==> src/rtl/acq_gate_ctrl.sv <==
// rtl/acq_gate_ctrl.sv - multi-channel acquisition gate with timed run, elapsed and event counters
module acq_gate_ctrl #(
  parameter int NCH = 2,
  parameter int DW  = 8,
  parameter int TW  = 32,
  parameter int CW  = 24
) (
  input  logic              clk,
  input  logic              rst_n,
  input  logic              start,
  input  logic              stop,
  input  logic              clr,
  input  logic              mode_timed,
  input  logic [TW-1:0]     run_len,
  input  logic [NCH*DW-1:0] din,
  input  logic [NCH-1:0]    sin,
  output logic [NCH*DW-1:0] dout,
  output logic [NCH-1:0]    sout,
  output logic              clr_out,
  output logic              running,
  output logic              done,
  output logic [TW-1:0]     elapsed,
  output logic [NCH*CW-1:0] ev_cnt
);

  localparam logic [1:0] ST_IDLE = 2'd0;
  localparam logic [1:0] ST_RUN  = 2'd1;
  localparam logic [1:0] ST_DONE = 2'd2;

  logic [1:0]    state;
  logic [1:0]    state_nxt;
  logic          gate;
  logic [TW:0]   el_inc;
  logic [TW-1:0] el_nxt;
  logic          expire;
  logic [CW-1:0] cnt [NCH];

  assign gate    = (state == ST_RUN);
  assign running = gate;
  assign done    = (state == ST_DONE);
  assign dout    = din;
  assign sout    = sin & {NCH{gate}};

  // One extra bit so elapsed+1 never wraps when compared against run_len.
  assign el_inc = {1'b0, elapsed} + {{TW{1'b0}}, 1'b1};
  assign el_nxt = (&elapsed) ? elapsed : el_inc[TW-1:0];

  // A zero run_len means the timed run never ends on its own.
  assign expire = mode_timed && (run_len != '0) && (el_inc >= {1'b0, run_len});

  // Next-state selection: clr beats stop beats start; expiry only acts from RUN.
  always_comb begin
    state_nxt = state;
    if (clr) begin
      state_nxt = ST_RUN;
    end else if (stop) begin
      state_nxt = ST_IDLE;
    end else begin
      case (state)
        ST_IDLE: if (start) state_nxt = ST_RUN;
        ST_RUN:  if (expire) state_nxt = ST_DONE;
        ST_DONE: if (start && !expire) state_nxt = ST_RUN;
        default: state_nxt = ST_IDLE;
      endcase
    end
  end

  // State register and the one-cycle clear pulse towards the correlator core.
  always_ff @(posedge clk or negedge rst_n) begin
    if (!rst_n) begin
      state   <= ST_IDLE;
      clr_out <= 1'b0;
    end else begin
      state   <= state_nxt;
      clr_out <= clr;
    end
  end

  // Elapsed gated-cycle counter, saturating; zeroed by clr.
  always_ff @(posedge clk or negedge rst_n) begin
    if (!rst_n) begin
      elapsed <= '0;
    end else if (clr) begin
      elapsed <= '0;
    end else if (gate) begin
      elapsed <= el_nxt;
    end
  end

  // Per-channel saturating event counters; only gated strobes are counted.
  always_ff @(posedge clk or negedge rst_n) begin
    if (!rst_n) begin
      for (int k = 0; k < NCH; k++) cnt[k] <= '0;
    end else if (clr) begin
      for (int k = 0; k < NCH; k++) cnt[k] <= '0;
    end else if (gate) begin
      for (int k = 0; k < NCH; k++) begin
        if (sin[k] && !(&cnt[k])) cnt[k] <= cnt[k] + CW'(1);
      end
    end
  end

  genvar g;
  generate
    for (g = 0; g < NCH; g++) begin : g_pack
      assign ev_cnt[g*CW +: CW] = cnt[g];
    end
  endgenerate

endmodule
==> config.mk <==
export PLATFORM = ihp-sg13g2
export DESIGN_NAME = acq_gate_ctrl
export DESIGN_NICKNAME = d
export VERILOG_FILES = /design/src/rtl/acq_gate_ctrl.sv
export SDC_FILE = /design/constraint.sdc
export NUM_CORES = 1
export LEC_CHECK = 0
export ABC_AREA = 0
export ABC_CLOCK_PERIOD_IN_PS = 1810
export BUFFER_PORTS_ARGS = -buffer_cell sg13g2_buf_2
export CAP_MARGIN = 0
export CORE_ASPECT_RATIO = 1.2
export CORE_UTILIZATION = 30
export CTS_CLUSTER_DIAMETER = 40
export DETAILED_ROUTE_END_ITERATION = 7
export HOLD_SLACK_MARGIN = 0.05
export MAX_ROUTING_LAYER = Metal4
export PLACE_DENSITY = 0.51
export SYNTH_ARGS = -nofsm -noshare
export SYNTH_HDL_FRONTEND = slang
export SYNTH_SLANG_ARGS = --single-unit
==> constraint.sdc <==
create_clock -name clk -period 1.81 [get_ports clk]
set_input_delay 0.2715 -clock clk [delete_from_list [all_inputs] [get_ports clk]]
set_output_delay 0.2715 -clock clk [all_outputs]
set_load 0.03 [all_outputs]
# Yosys cells after proc, flatten, opt, wreduce, memory -nomap -nowiden
# Index checks and enable logic that the tools add are counted.
op_classes:
  reduce_logical: 20
  order_cmp: 1
  eq_ne: 6
  add_sub_neg: 3
  n_mux: 13
  n_bitwise: 1
op_table:
  columns: ["op", "n"]
  rows:
  - ["$mux W32", 3]
  - ["$mux W48", 2]
  - ["$add A24 B1 Y24 const B", 2]
  - ["$mux W24", 2]
  - ["$reduce_and A24 Y1", 2]
  - ["$add A32 B1 Y33 const B", 1]
  - ["$ge A33 B32 Y1", 1]
  - ["$reduce_and A32 Y1", 1]
  - ["$reduce_bool A32 Y1", 1]
  - ["$mux W2", 5]
  - ["$pmux W2 S3", 1]
  - ["$reduce_and A2 Y1", 3]
  - ["$reduce_bool A2 Y1", 3]
  - ["$logic_and A1 B1 Y1", 5]
  - ["$ne A4 B1 Y1 const B", 1]
  - ["$ne A4 B3 Y1 const B", 1]
  - ["$ne A4 B4 Y1 const B", 1]
  - ["$logic_not A1 Y1", 3]
  - ["$reduce_and A3 Y1", 1]
  - ["$and A2 B2 Y2", 1]
  - ["$eq A2 B1 Y1 const B", 1]
  - ["$eq A2 B2 Y1 const B", 1]
  - ["$logic_not A2 Y1", 1]
  - ["$ne A2 B2 Y1 const B", 1]
word_totals:
  ff_bits: 83
  output_inout_bits: 101

# Logic depth before layout (Yosys ltp)
# Gate-level depths: netlist of run 1.
depth:
  ltp_word: 9
  depth_mapped: 14

# Worst setup path after synthesis of run 1
# OpenSTA, ideal clock, no wires.
synth_timing:
  kind: "reg2reg"
  start: "register elapsed[2]"
  end: "register state[1]"
  period_less_slack_ns: 2.046
  setup_ns: 0.138
  arrival_ns: 1.908
  path_slack_ns: -0.236
  path_stages_with_launch: 13
  path_cell_list: "dfrbpq_1 > buf_16 > nand4_1 > buf_4 > buf_16 > nor4_2 > nand4_1 > a21o_1 > a221oi_1 > a21o_2 > a21o_2 > nand3_1 > a221oi_1"
synth_via:
  elab_chain_len: 7
synth_lines:
  columns: ["item", "line_no", "source"]
  rows:
  - ["start: declaration", "22", "output logic [TW-1:0] elapsed,"]
  - ["start signal: assignment", "86", "elapsed <= el_nxt;"]
  - ["$add A32 B1 Y33 (*)", "45", "assign el_inc = {1'b0, elapsed} + {{TW{1'b0}}, 1'b1};"]
  - ["$ge A33 B32 Y1 (*)", "49", "assign expire = mode_timed && (run_len != '0) && (el_inc >= {1'b0, run_len});"]
  - ["$logic_and A1 B1 Y1 (*)", "49", null]
  - ["$logic_not A1 Y1", "62", "ST_DONE: if (start && !expire) state_nxt = ST_RUN;"]
  - ["$logic_and A1 B1 Y1", "62", null]
  - ["$ne A4 B3 Y1 (no line)", null, null]
  - ["$reduce_and A3 Y1 (no line) (*)", null, null]
  - ["end signal: assignment", "74", "state <= state_nxt;"]
  - ["end: declaration", "30", "logic [1:0] state;"]
# Every way passes the cells marked *; elsewhere a longest branch is shown, timed or not.
# A chain may end at the register's enable or synchronous reset.

# Worst setup path in the final report of run 1
layout_timing:
  start: "register elapsed[3]"
  end: "register state[0]"
# The elaborated chain is that of the path after synthesis.

==> out/qor.yml, run 1 <==
run_status:
  status: "finished, violations left"
  violations_in_the_final_reports: "max-fanout violations, negative setup slack"
floorplan:
  starting_density_of_the_core_pct: 30.3
  well_tap_cells: 0
  core_area_um2: 36100
  placementRows: 55
  die-height_um: 244
  ios: 157
  fp.dieW_um: 209
  die-area_um2: 51200
clocking:
  max-clock-path-buffers: 2
  cts.root.buffer_cell: "sg13g2_buf_8"
  ctsHtreeMaxLevel: 4
  clock_latency_ns: 0.31
  tritoncts_clock_tree: "done"
  worst_setup_hold_path_clk_slew_ns: 0.03
  cts.sinks: 83
  cts_hold_buffers: 0
  tritoncts.num_buffers: 17
timing:
  hold_violations: 0
  worst_slack_ns: -0.131
  final_min_period_over_clock_period_pct: 107
  fin_worst_hold_slack_ns: 0.110
  max_slew.worst_pin.slew_ns: 0.293
  max_slew_margin_pct: 88.3
  drv_fanout: 1
  worst_clock_skew_ns: 0.0216
  maxSlewViolCount: 0
  setup_repair_after_global_routing_missed_its_margin: "yes"
  fmax_mhz: 515
  finalWorstPathRequiredPeriod_ns: 1.94
  setup_violations: 9
setup_path:
  crit_path_start_kind: "flip-flop"
  crit_fanout: 5
  timing.critical_path.to_type: "flip-flop"
  crit_required_ns: 1.99
  criticalPathCategory: "reg -> reg"
  critical_path_arrival_ns: 2.13
placement:
  port-buffer-count: 124
  dp.final_hpwl_um: 22200
  globalplace.congestion: 0.648
  place_inst: 991
  total_placed_instance_area_um2: 12600
final_layout:
  final_cells: 1034
  final.fill_count: 2396
  area_delta_synth_final_pct: 25.2
  antenna_cells_inserted: 0
  final_layout_size_suffix_gt1_share_pct: 19.1
  num-nets-final: 1078
  fin_area_um2: 13700
synth:
  syn_avg_cell_area_um2: 14.0
  yosys.cell_count.top_type: "sg13g2_nor2_1"
  post_synth_main_area_contributors: "sg13g2_dfrbpq_1 37%, sg13g2_nor2_1 6.6%, sg13g2_xor2_1 5.7%, sg13g2_nand2_1 4.2%, sg13g2_xnor2_1 4.0%"
  netlist_top_cells_count: "99 x sg13g2_nor2_1, 83 x sg13g2_dfrbpq_1, 63 x sg13g2_nand2_1, 58 x sg13g2_buf_1, 43 x sg13g2_xor2_1"
  syn_nets: 841
  ys_ff_latch: 83
  netlist-cell-type-count: 33
  postSynthCellCount: 785
  synthesis.area_um2: 11000
  share_of_synthesized_area_occupied_by_flip_flops_and_latches_pct: 37.1
  yosysTopAreaCellShare_pct: 37.1
  yosys_warnings: 1
  synth_area_leader_cell: "sg13g2_dfrbpq_1"
  synth_ff_type: "sg13g2_dfrbpq_1"
global_route:
  grt_overflow: 0
  grt_start_max_net_pins: 17
  wire_length_of_the_first_global_routing_pass_um: 42500
  number_of_antenna_violations_at_the_first_check_in_global_routing: 0
  grt_usage_pct: 10.1
  via_count_of_the_first_global_routing_pass: 6262
routing:
  drcViolationCount: 0
  antenna_violating_nets_post_route: 0
  detail_route.vias_per_cell: 6.01
  totalWireLength_um: 27600
  metal3_wirelength_um: 12600
  vias: 6215
  routedLengthmetal2_um: 14200
  route.detailed.wl_per_inst_um: 26.7
  routed-wl-metal4_um: 837
  top_signal_layer_used: "Metal4"
  dr.pass1.iters: 4
  drtIter0Drc: 281
pwr:
  cellLeakagePower_nw: 1450
  pwr_density_cell_nw_per_um2: 353
  vdd_drop_max_v: 0.00652
hold_path:
  hold_class: "in -> reg"
flow_run:
  drv.max_cap_violation_count: 0
## cell families (layout without fill, tap and decap cells)
group | after synthesis | count (layout) | share of synthesized area [%]
and+or+nand+nor | 396 | 396 | 33.0
muxes | 2 | 2 | 0.331
xor gates and xnor gates | 73 | 73 | 9.68
AOI/OAI and AO/OA | 112 | 112 | 10.7
DFF | 83 | 83 | 37.1
buffers and inverters | 119 | 368 | 9.18
## placed cells by master (no fill, tap or decap), types with 13 or more instances in the layout
| cell | instances |
|---|---|
| sg13g2_a21oi_1 | 39 |
| sg13g2_a221oi_1 | 18 |
| sg13g2_and2_1 | 13 |
| sg13g2_and4_1 | 13 |
| sg13g2_buf_1 | 150 |
| sg13g2_buf_16 | 16 |
| sg13g2_buf_2 | 137 |
| sg13g2_dfrbpq_1 | 76 |
| sg13g2_inv_1 | 50 |
| sg13g2_nand2_1 | 62 |
| sg13g2_nand2b_1 | 28 |
| sg13g2_nand3_1 | 41 |
| sg13g2_nand4_1 | 28 |
| sg13g2_nor2_1 | 99 |
| sg13g2_nor2b_1 | 16 |
| sg13g2_nor3_1 | 25 |
| sg13g2_nor4_1 | 18 |
| sg13g2_o21ai_1 | 37 |
| sg13g2_xnor2_1 | 30 |
| sg13g2_xor2_1 | 43 |
## path summary, 6_finish.rpt
| path | endpoint | slack (ns) | startpoint | depth (start not counted) |
|---|---|---|---|---|
| max | state[0]$_DFFE_PN0P_ | -0.13 | elapsed[3]$_DFFE_PN0P_ | 12 |
| min | state[1]$_DFFE_PN0P_ | 0.11 | stop | 2 |
| max reg2reg | state[0]$_DFFE_PN0P_ | -0.13 | elapsed[3]$_DFFE_PN0P_ | 12 |
| min reg2reg | ev_cnt[13]$_DFFE_PN0P_ | 0.30 | ev_cnt[13]$_DFFE_PN0P_ | 2 |
| max in group asynchronous | ev_cnt[15]$_DFFE_PN0P_ | 1.11 | rst_n | 3 |
| min in group asynchronous | elapsed[24]$_DFFE_PN0P_ | 0.22 | rst_n | 1 |
## stage by stage
stage | setup TNS (ns) | util [%] | setup slack, ns | total power [mW]
finish | -0.739 | 37.9 | -0.131 | 4.84
global route | -2.84 | 37.9 | -0.257 | 5.00
CTS | -1.07 | 37.7 | -0.150 | 4.89
detailed placement | -0.838 | 35.0 | -0.142 | 2.84
global placement | -0.687 | 35.0 | -0.100 | 2.84
floorplan | -1.16 | - | -0.117 | 2.74
## report_power, final
group / total (mW) / switching (mW) / internal, mW
sequential: 2.51 / 0.00804 / 2.50
combinational: 0.313 / 0.195 / 0.118
clock: 2.02 / 0.663 / 1.35
## metal layers
| metal | up-vias | track usage, % |
|---|---|---|
| Metal3 | 142 | 11.3 |
| Metal4 | 0 | 0.0177 |
| Metal1 | 3237 | - |
| Metal2 | 2836 | 18.4 |
| Metal5 | - | - |
## repair_timing
item | in CTS | in global routing
setup buffers | 8 | 5
hold endpoints to repair | 0 | 0
endpoints found under the setup margin | 31 | 42
pin swaps | 11 | 12
resized for setup | 12 | 7
## sequential cells by signal, indices dropped and copies added (netlist names)
name and cells:
elapsed 32, state 2, ev_cnt 48, clr_out 1
## area by class of cell
cell class / count / area (um2) / area share, %
clock buffers: 18 / 757 / 5.52
clock inverters: 13 / 70.8 / 0.516
inverters: 37 / 201 / 1.47
multi-input cells: 583 / 6010 / 43.8
flip-flops and latches: 83 / 4080 / 29.8
repair buffers: 300 / 2590 / 18.9
## worst max-delay path, stage by stage, from the launching register on
cell and delay (ns):
sg13g2_dfrbpq_1 0.18, sg13g2_nand4_1 0.16, sg13g2_buf_4 0.13, sg13g2_buf_1 0.08
sg13g2_or4_2 0.28, sg13g2_buf_1 0.12, sg13g2_nor4_2 0.16, sg13g2_nor4_2 0.08
sg13g2_nand3_1 0.06, sg13g2_nand4_1 0.16, sg13g2_or4_1 0.24, sg13g2_nand3_1 0.07
sg13g2_a21o_1 0.11
Power figures use the tool's default switching activity.
==> run 2, diff against run 1 <==
Settings changed: CTS_BUF_LIST from default to sg13g2_buf_8.
==> run 2 against run 1 <==
Net effect:
- the run still ends with max-fanout violations, negative setup slack unresolved
- via count decreased by 1.1%
- sequential cell count unchanged
- final area decreased by 2.4%
- critical path type unchanged
==> out/qor.yml, run 2 (synthesized netlist as in run 1, its figures left out) <==
run_status:
  status: "finished, violations left"
  violations_in_the_final_reports: "max-fanout violations, negative setup slack"
final_layout:
  antenna_cells_inserted: 0  # unchanged
  layout.cells.most_common_list: "150 x sg13g2_buf_1, 138 x sg13g2_buf_2, 99 x sg13g2_nor2_1"
  area_delta_synth_final_pct: 22.2
  final.fill_count: 2423  # +1.1%
  mostFrequentLayoutCell: "sg13g2_buf_1"
  largest_register_ffs: 48  # unchanged
  num-nets-final: 1080  # +0.19%
  fin_area_um2: 13400  # -2.4%
  final_layout_size_suffix_gt1_share_pct: 19.2  # +0.16 points
setup_path:
  criticalPathCategory: "reg -> reg"
  crit_path_start_kind: "flip-flop"
  crit_path_top_delay_cell: "sg13g2_or4_2"
  critical_path_arrival_ns: 2.03  # -0.10 ns
  reg2regPathDepth: 13  # +1
  timing.critical_path.to_type: "flip-flop"
  critical_path_buf_inv_count: 4  # +1
  crit_fanout: 5  # unchanged
  critPathMaxStageDelay_ns: 0.27  # about the same
  crit_chain: "nand4_1, buf_4, buf_1, or4_2, buf_2, nor4_2, nor4_2, nand3_1, nand4_1, buf_1, a21o_2, nand3_1, a21o_1"
  beginning_of_the_worst_register_to_register_path: "elapsed[3]$_DFFE_PN0P_"
  r2r_end: "state[0]$_DFFE_PN0P_"
  ff2ff_setup_slack_ns: -0.10  # +0.03 ns
  worst_path_dominant_cell_family: "simple AND/OR/NAND/NOR gates"
  crit_required_ns: 1.93  # -0.06 ns
routing:
  route.detailed.wl_per_inst_um: 26.5  # -0.47%
  detail_route.vias_per_cell: 5.93  # -1.3%
  drcViolationCount: 0  # unchanged
  totalWireLength_um: 27500  # -0.28%
  dr.pass1.iters: 4  # unchanged
  drtIter0Drc: 238  # -15%
  antenna_violating_nets_post_route: 0  # unchanged
  vias: 6146  # -1.1%
global_route:
  grt_start_max_net_pins: 17  # unchanged
  wire_length_of_the_first_global_routing_pass_um: 42500  # +0.12%
  grt_usage_pct: 10.1  # +0.013 points
  via_count_of_the_first_global_routing_pass: 6273  # +0.18%
  grt_overflow: 0  # unchanged
  number_of_antenna_violations_at_the_first_check_in_global_routing: 0  # unchanged
clocking:
  cts_hold_buffers: 0  # unchanged
  cts.root.buffer_cell: "sg13g2_buf_8"
  worst_setup_hold_path_clk_slew_ns: 0.03  # about the same
  max-clock-path-buffers: 2  # unchanged
  tritoncts.num_buffers: 17  # unchanged
  ctsHtreeMaxLevel: 4  # unchanged
  cts.sinks: 83  # unchanged
  clock_latency_ns: 0.24  # -0.07 ns
  tritoncts_clock_tree: "done"
floorplan:
  starting_density_of_the_core_pct: 30.3  # unchanged
  well_tap_cells: 0  # unchanged
  die-height_um: 244  # unchanged
  placementRows: 55  # unchanged
  ios: 157  # unchanged
  core_area_um2: 36100  # unchanged
  fp.dieW_um: 209  # unchanged
  die-area_um2: 51200  # unchanged
pwr:
  pwr_density_cell_nw_per_um2: 305  # -14%
  switching_share_pct: 18.4  # +0.56 points
  cellLeakagePower_nw: 1460  # +0.62%
  power_frac_comb_pct: 7.7  # +1.2 points
  p_clk_share_pct: 30.8  # -11 points
  vdd_drop_max_v: 0.00627  # -3.9%
  switching_power_mw: 0.753  # -13%
  p_int_mw: 3.33  # -16%
  pwr-share-seq_pct: 61.5  # +9.6 points
timing:
  worst_slack_ns: -0.101  # +0.0304 ns
  finalWorstPathRequiredPeriod_ns: 1.91  # -0.0304 ns
  worst_clock_skew_ns: 0.0129  # -0.00864 ns
  setup_violations: 9  # unchanged
  maxSlewViolCount: 0  # unchanged
  drv_fanout: 1  # unchanged
  hold_violations: 0  # unchanged
  fmax_mhz: 523  # +1.6%
  final_min_period_over_clock_period_pct: 106  # -1.7 points
  max_slew.worst_pin.slew_ns: 0.293  # -0.0000379 ns
  max_slew_margin_pct: 88.3  # about the same
  setup_repair_after_global_routing_missed_its_margin: "yes"
placement:
  total_placed_instance_area_um2: 12600  # unchanged
  dp.final_hpwl_um: 22200  # unchanged
  port-buffer-count: 124  # unchanged
  post-place-ws_ns: -0.142  # unchanged
  globalplace.congestion: 0.648  # unchanged
hold_path:
  worst_hold_path.endpoint: "state[1]$_DFFE_PN0P_"
  worstHoldStart: "stop"
  hold_class: "in -> reg"
  holdPathStages: 2  # unchanged
flow_run:
  drv.max_cap_violation_count: 0  # unchanged
run 2: changes by cell type in the layout (fill, tap and decap cells not counted):
cell,change
sg13g2_buf_16,-16
sg13g2_buf_2,+1
sg13g2_buf_8,+16
sg13g2_inv_1,+1
sg13g2_nor3_1,-1
sg13g2_nor3_2,+1
run 2: per-layer routing:
layer / routed length (um) / track usage (%) / up-vias
Metal5: 0 / - / -
Metal4: 682 / 0.283 / 0
Metal3: 12500 / 11.4 / 107
Metal2: 14300 / 18.0 / 2800
Metal1: - / - / 3239
run 2: metrics by stage:
stage	total power [mW]	util, %	hold WS, ns	instances	TNS [ns]
after floorplan	2.74	-	0.304	785	-1.16
after global placement	2.84	35.0	0.287	991	-0.687
after detailed placement	2.84	35.0	0.292	991	-0.838
after CTS	4.13	36.8	0.161	1030	-0.864
after global routing	4.24	37.0	0.151	1036	-3.52
final	4.08	37.0	0.179	1036	-0.516
run 2: cell type report:
cell class / instances / area, um2 / share of cell area (%)
multi-input combinational: 583 / 6020 / 45.0
sequential: 83 / 4080 / 30.5
timing repair buffer: 302 / 2610 / 19.5
clock buffer: 17 / 401 / 3.00
inverter: 37 / 201 / 1.51
clock inverter: 14 / 76.2 / 0.569
run 2: worst max-delay path by stage:
stage	to	slack, ns	from	depth (start not counted)
final	state[0]$_DFFE_PN0P_	-0.10	elapsed[3]$_DFFE_PN0P_	13
after global routing	elapsed[18]$_DFFE_PN0P_	-0.23	elapsed[3]$_DFFE_PN0P_	14
after CTS	elapsed[17]$_DFFE_PN0P_	-0.13	elapsed[2]$_DFFE_PN0P_	14
after detailed placement	state[1]$_DFFE_PN0P_	-0.14	elapsed[2]$_DFFE_PN0P_	12
after global placement	state[0]$_DFFE_PN0P_	-0.10	elapsed[3]$_DFFE_PN0P_	12
after floorplan	state[1]$_DFFE_PN0P_	-0.12	elapsed[2]$_DFFE_PN0P_	12
run 2: power groups by stage:
stage / Clock (mW) / Combinational, mW / Sequential (mW)
after floorplan: 0 / 0.179 / 2.56
after global placement: 0 / 0.309 / 2.54
after detailed placement: 0 / 0.308 / 2.54
after CTS: 1.30 / 0.314 / 2.51
after global routing: 1.38 / 0.348 / 2.51
final: 1.26 / 0.313 / 2.51
run 2: what timing repair did:
item / in CTS / in global routing
gates cloned: 0 / 0
endpoints found under the setup margin: 24 / 41
pin swaps: 10 / 14
gates resized for setup: 12 / 9
setup buffers: 8 / 6
==> run 3, diff against run 2 <==
Settings changed: PLACE_DENSITY 0.51 to 0.47, REMOVE_ABC_BUFFERS from default to 1.
==> run 3 against run 2 <==
Net effect:
- the run still ends with max-fanout violations, negative setup slack unresolved
- sequential cell count unchanged
- worst hold slack got worse by 0.0019 ns
- register-to-register slack improved by 0.06 ns
- first-iteration DRC count increased by 30%
- cell count increased by 1.9%
- critical path type unchanged
- largest power group unchanged
==> out/qor.yml, run 3 (synthesized netlist as in run 1, its figures left out) <==
run_status:
  status: "finished, violations left"
  violations_in_the_final_reports: "max-fanout violations, negative setup slack"
setup_path:
  worstSetupPathDepth: 11  # -2
  reg2regPathDepth: 11  # -2
  critical_path_arrival_ns: 1.95  # -0.08 ns
  worst_path_dominant_cell_family: "simple AND/OR/NAND/NOR gates"
  cpMostUsedCell: "sg13g2_nor4_2"
  cp-startpoint: "elapsed[9]$_DFFE_PN0P_"
  crit_required_ns: 1.91  # -0.02 ns
  crit_path_start_kind: "flip-flop"
  crit_fanout: 3  # -2
  critPathMaxStageDelay_ns: 0.18  # -0.09 ns
  crit_path_top_delay_cell: "sg13g2_dfrbpq_1"
  timing.critical_path.to_type: "flip-flop"
  ff2ff_setup_slack_ns: -0.04  # +0.06 ns
  worst_setup_path_endpoint: "state[1]$_DFFE_PN0P_"
  criticalPathCategory: "reg -> reg"
  crit_chain: "nand4_1, buf_1, nor4_2, buf_2, mux2_1, nor4_2, nand3_1, nor4_2, or4_1, nand3_1, a221oi_1"
  r2r_end: "state[1]$_DFFE_PN0P_"
  beginning_of_the_worst_register_to_register_path: "elapsed[9]$_DFFE_PN0P_"
  critical_path_buf_inv_count: 2  # -2
clocking:
  cts.sinks: 83  # unchanged
  clock_latency_ns: 0.23  # about the same
  tritoncts_clock_tree: "done"
  worst_setup_hold_path_clk_slew_ns: 0.03  # about the same
  tritoncts.num_buffers: 17  # unchanged
  cts.root.buffer_cell: "sg13g2_buf_8"
  max-clock-path-buffers: 2  # unchanged
  ctsHtreeMaxLevel: 4  # unchanged
timing:
  setup_violations: 2  # -7
  worst_slack_ns: -0.0427  # +0.0582 ns
  finalWorstPathRequiredPeriod_ns: 1.85  # -0.0582 ns
  maxSlewViolCount: 0  # unchanged
  setup-tns-final_ns: -0.0823  # +0.434 ns
  fin_worst_hold_slack_ns: 0.177  # -0.00195 ns
  drv_fanout: 1  # unchanged
  max_slew.worst_pin.slew_ns: 0.262  # -0.0306 ns
  fmax_mhz: 540  # +3.1%
  setup_repair_after_global_routing_missed_its_margin: "yes"
  final_min_period_over_clock_period_pct: 102  # -3.2 points
  hold_violations: 0  # unchanged
  max_slew_margin_pct: 89.5  # +1.2 points
  worst_clock_skew_ns: 0.00437  # -0.00856 ns
pwr:
  vdd_drop_max_v: 0.00489  # -22%
  cellLeakagePower_nw: 1440  # -1.2%
  p_total_mw: 4.11  # +0.61%
  pwr_density_cell_nw_per_um2: 297  # -2.5%
floorplan:
  die-height_um: 244  # unchanged
  ios: 157  # unchanged
  starting_density_of_the_core_pct: 30.3  # unchanged
  fp.dieW_um: 209  # unchanged
  placementRows: 55  # unchanged
  die-area_um2: 51200  # unchanged
  well_tap_cells: 0  # unchanged
  core_area_um2: 36100  # unchanged
routing:
  metal3_wirelength_um: 12200  # -2.5%
  totalWireLength_um: 28500  # +3.6%
  drtIter0Drc: 310  # +30%
  antenna_violating_nets_post_route: 0  # unchanged
  detail_route.vias_per_cell: 5.89  # -0.73%
  routedLengthmetal2_um: 15800  # +11%
  routed-wl-metal4_um: 456  # -33%
  dr.pass1.iters: 4  # unchanged
  drcViolationCount: 0  # unchanged
  route.detailed.wl_per_inst_um: 27.0  # +1.6%
  vias: 6219  # +1.2%
placement:
  dp.final_hpwl_um: 22800  # +2.8%
  globalplace.congestion: 0.634  # -2.3%
  place_inst: 1003  # +1.2%
  port-buffer-count: 124  # unchanged
global_route:
  grt_overflow: 0  # unchanged
  number_of_antenna_violations_at_the_first_check_in_global_routing: 0  # unchanged
  via_count_of_the_first_global_routing_pass: 6464  # +3.0%
  grt_start_max_net_pins: 17  # unchanged
  grt_usage_pct: 10.3  # +0.21 points
  wire_length_of_the_first_global_routing_pass_um: 43500  # +2.4%
final_layout:
  largest_register_ffs: 48  # unchanged
  final_layout_size_suffix_gt1_share_pct: 22.1  # +2.9 points
  final_cells: 1056  # +1.9%
  num-nets-final: 1101  # +1.9%
  antenna_cells_inserted: 0  # unchanged
  area_delta_synth_final_pct: 26.1
  layout.cells.most_common_list: "151 x sg13g2_buf_2, 148 x sg13g2_buf_1, 96 x sg13g2_nor2_1"
  mostFrequentLayoutCell: "sg13g2_buf_2"
hold_path:
  worstHoldStart: "stop"
  hold_class: "in -> reg"
flow_run:
  drv.max_cap_violation_count: 0  # unchanged
[run 3: how the worst min path moves through the flow]
stage                                  end  slack, ns  cells after the start
finish                state[1]$_DFFE_PN0P_       0.18                      2
global placement    ev_cnt[13]$_DFFE_PN0P_       0.30                      2
CTS                   state[1]$_DFFE_PN0P_       0.16                      2
floorplan                clr_out$_DFF_PN0_       0.30                      0
detailed placement  ev_cnt[29]$_DFFE_PN0P_       0.30                      2
global route          state[1]$_DFFE_PN0P_       0.17                      2
[run 3: per-layer routing]
layer / up-vias / GRT usage (%) / part of all wire, %
Metal1: 3275 / - / -
Metal2: 2852 / 19.3 / 56
Metal3: 92 / 11.2 / 43
Metal4: 0 / 0 / 1.6
Metal5: - / - / 0
[run 3: layout make-up]
class | count | area [um2]
inverters | 37 | 201
clock inverters | 13 | 70.8
repair buffers | 323 | 3020
multi-input cells | 583 | 6050
flip-flops and latches | 83 | 4070
clock buffers | 17 | 401
fillers | 2427 | 22300
[run 3: metrics by stage]
step / utilization [%] / worst slack [ns] / area, um2
2_1_floorplan: - / -0.789 / 10100
3_3_place_gp: 35.2 / -0.107 / 12700
3_5_place_dp: 35.2 / -0.231 / 12700
4_1_cts: 37.2 / -0.0288 / 13400
5_1_grt: 38.2 / -0.236 / 13800
6_report: 38.2 / -0.0427 / 13800
[run 3: worst reg2reg max path, stage delays in order (launching register included)]
cell and delay, ns:
sg13g2_dfrbpq_1 0.18, sg13g2_nand4_1 0.15, sg13g2_buf_1 0.11, sg13g2_nor4_2 0.15
sg13g2_buf_2 0.13, sg13g2_mux2_1 0.17, sg13g2_nor4_2 0.17, sg13g2_nand3_1 0.14
sg13g2_nor4_2 0.14, sg13g2_or4_1 0.14, sg13g2_nand3_1 0.11, sg13g2_a221oi_1 0.13
[run 3: report_power, final]
part	total (mW)	switching (mW)	internal [mW]
clock	1.25	0.540	0.706
sequential	2.51	0.00777	2.50
combinational	0.352	0.202	0.149
total	4.11	0.750	3.36
[run 3: what timing repair did]
item | CTS | global route
endpoints found under the setup margin | 25 | 36
hold buffers | 0 | 0
pin swaps | 20 | 28
gates cloned | 0 | 0
resized for setup | 19 | 46
setup buffers | 18 | 10
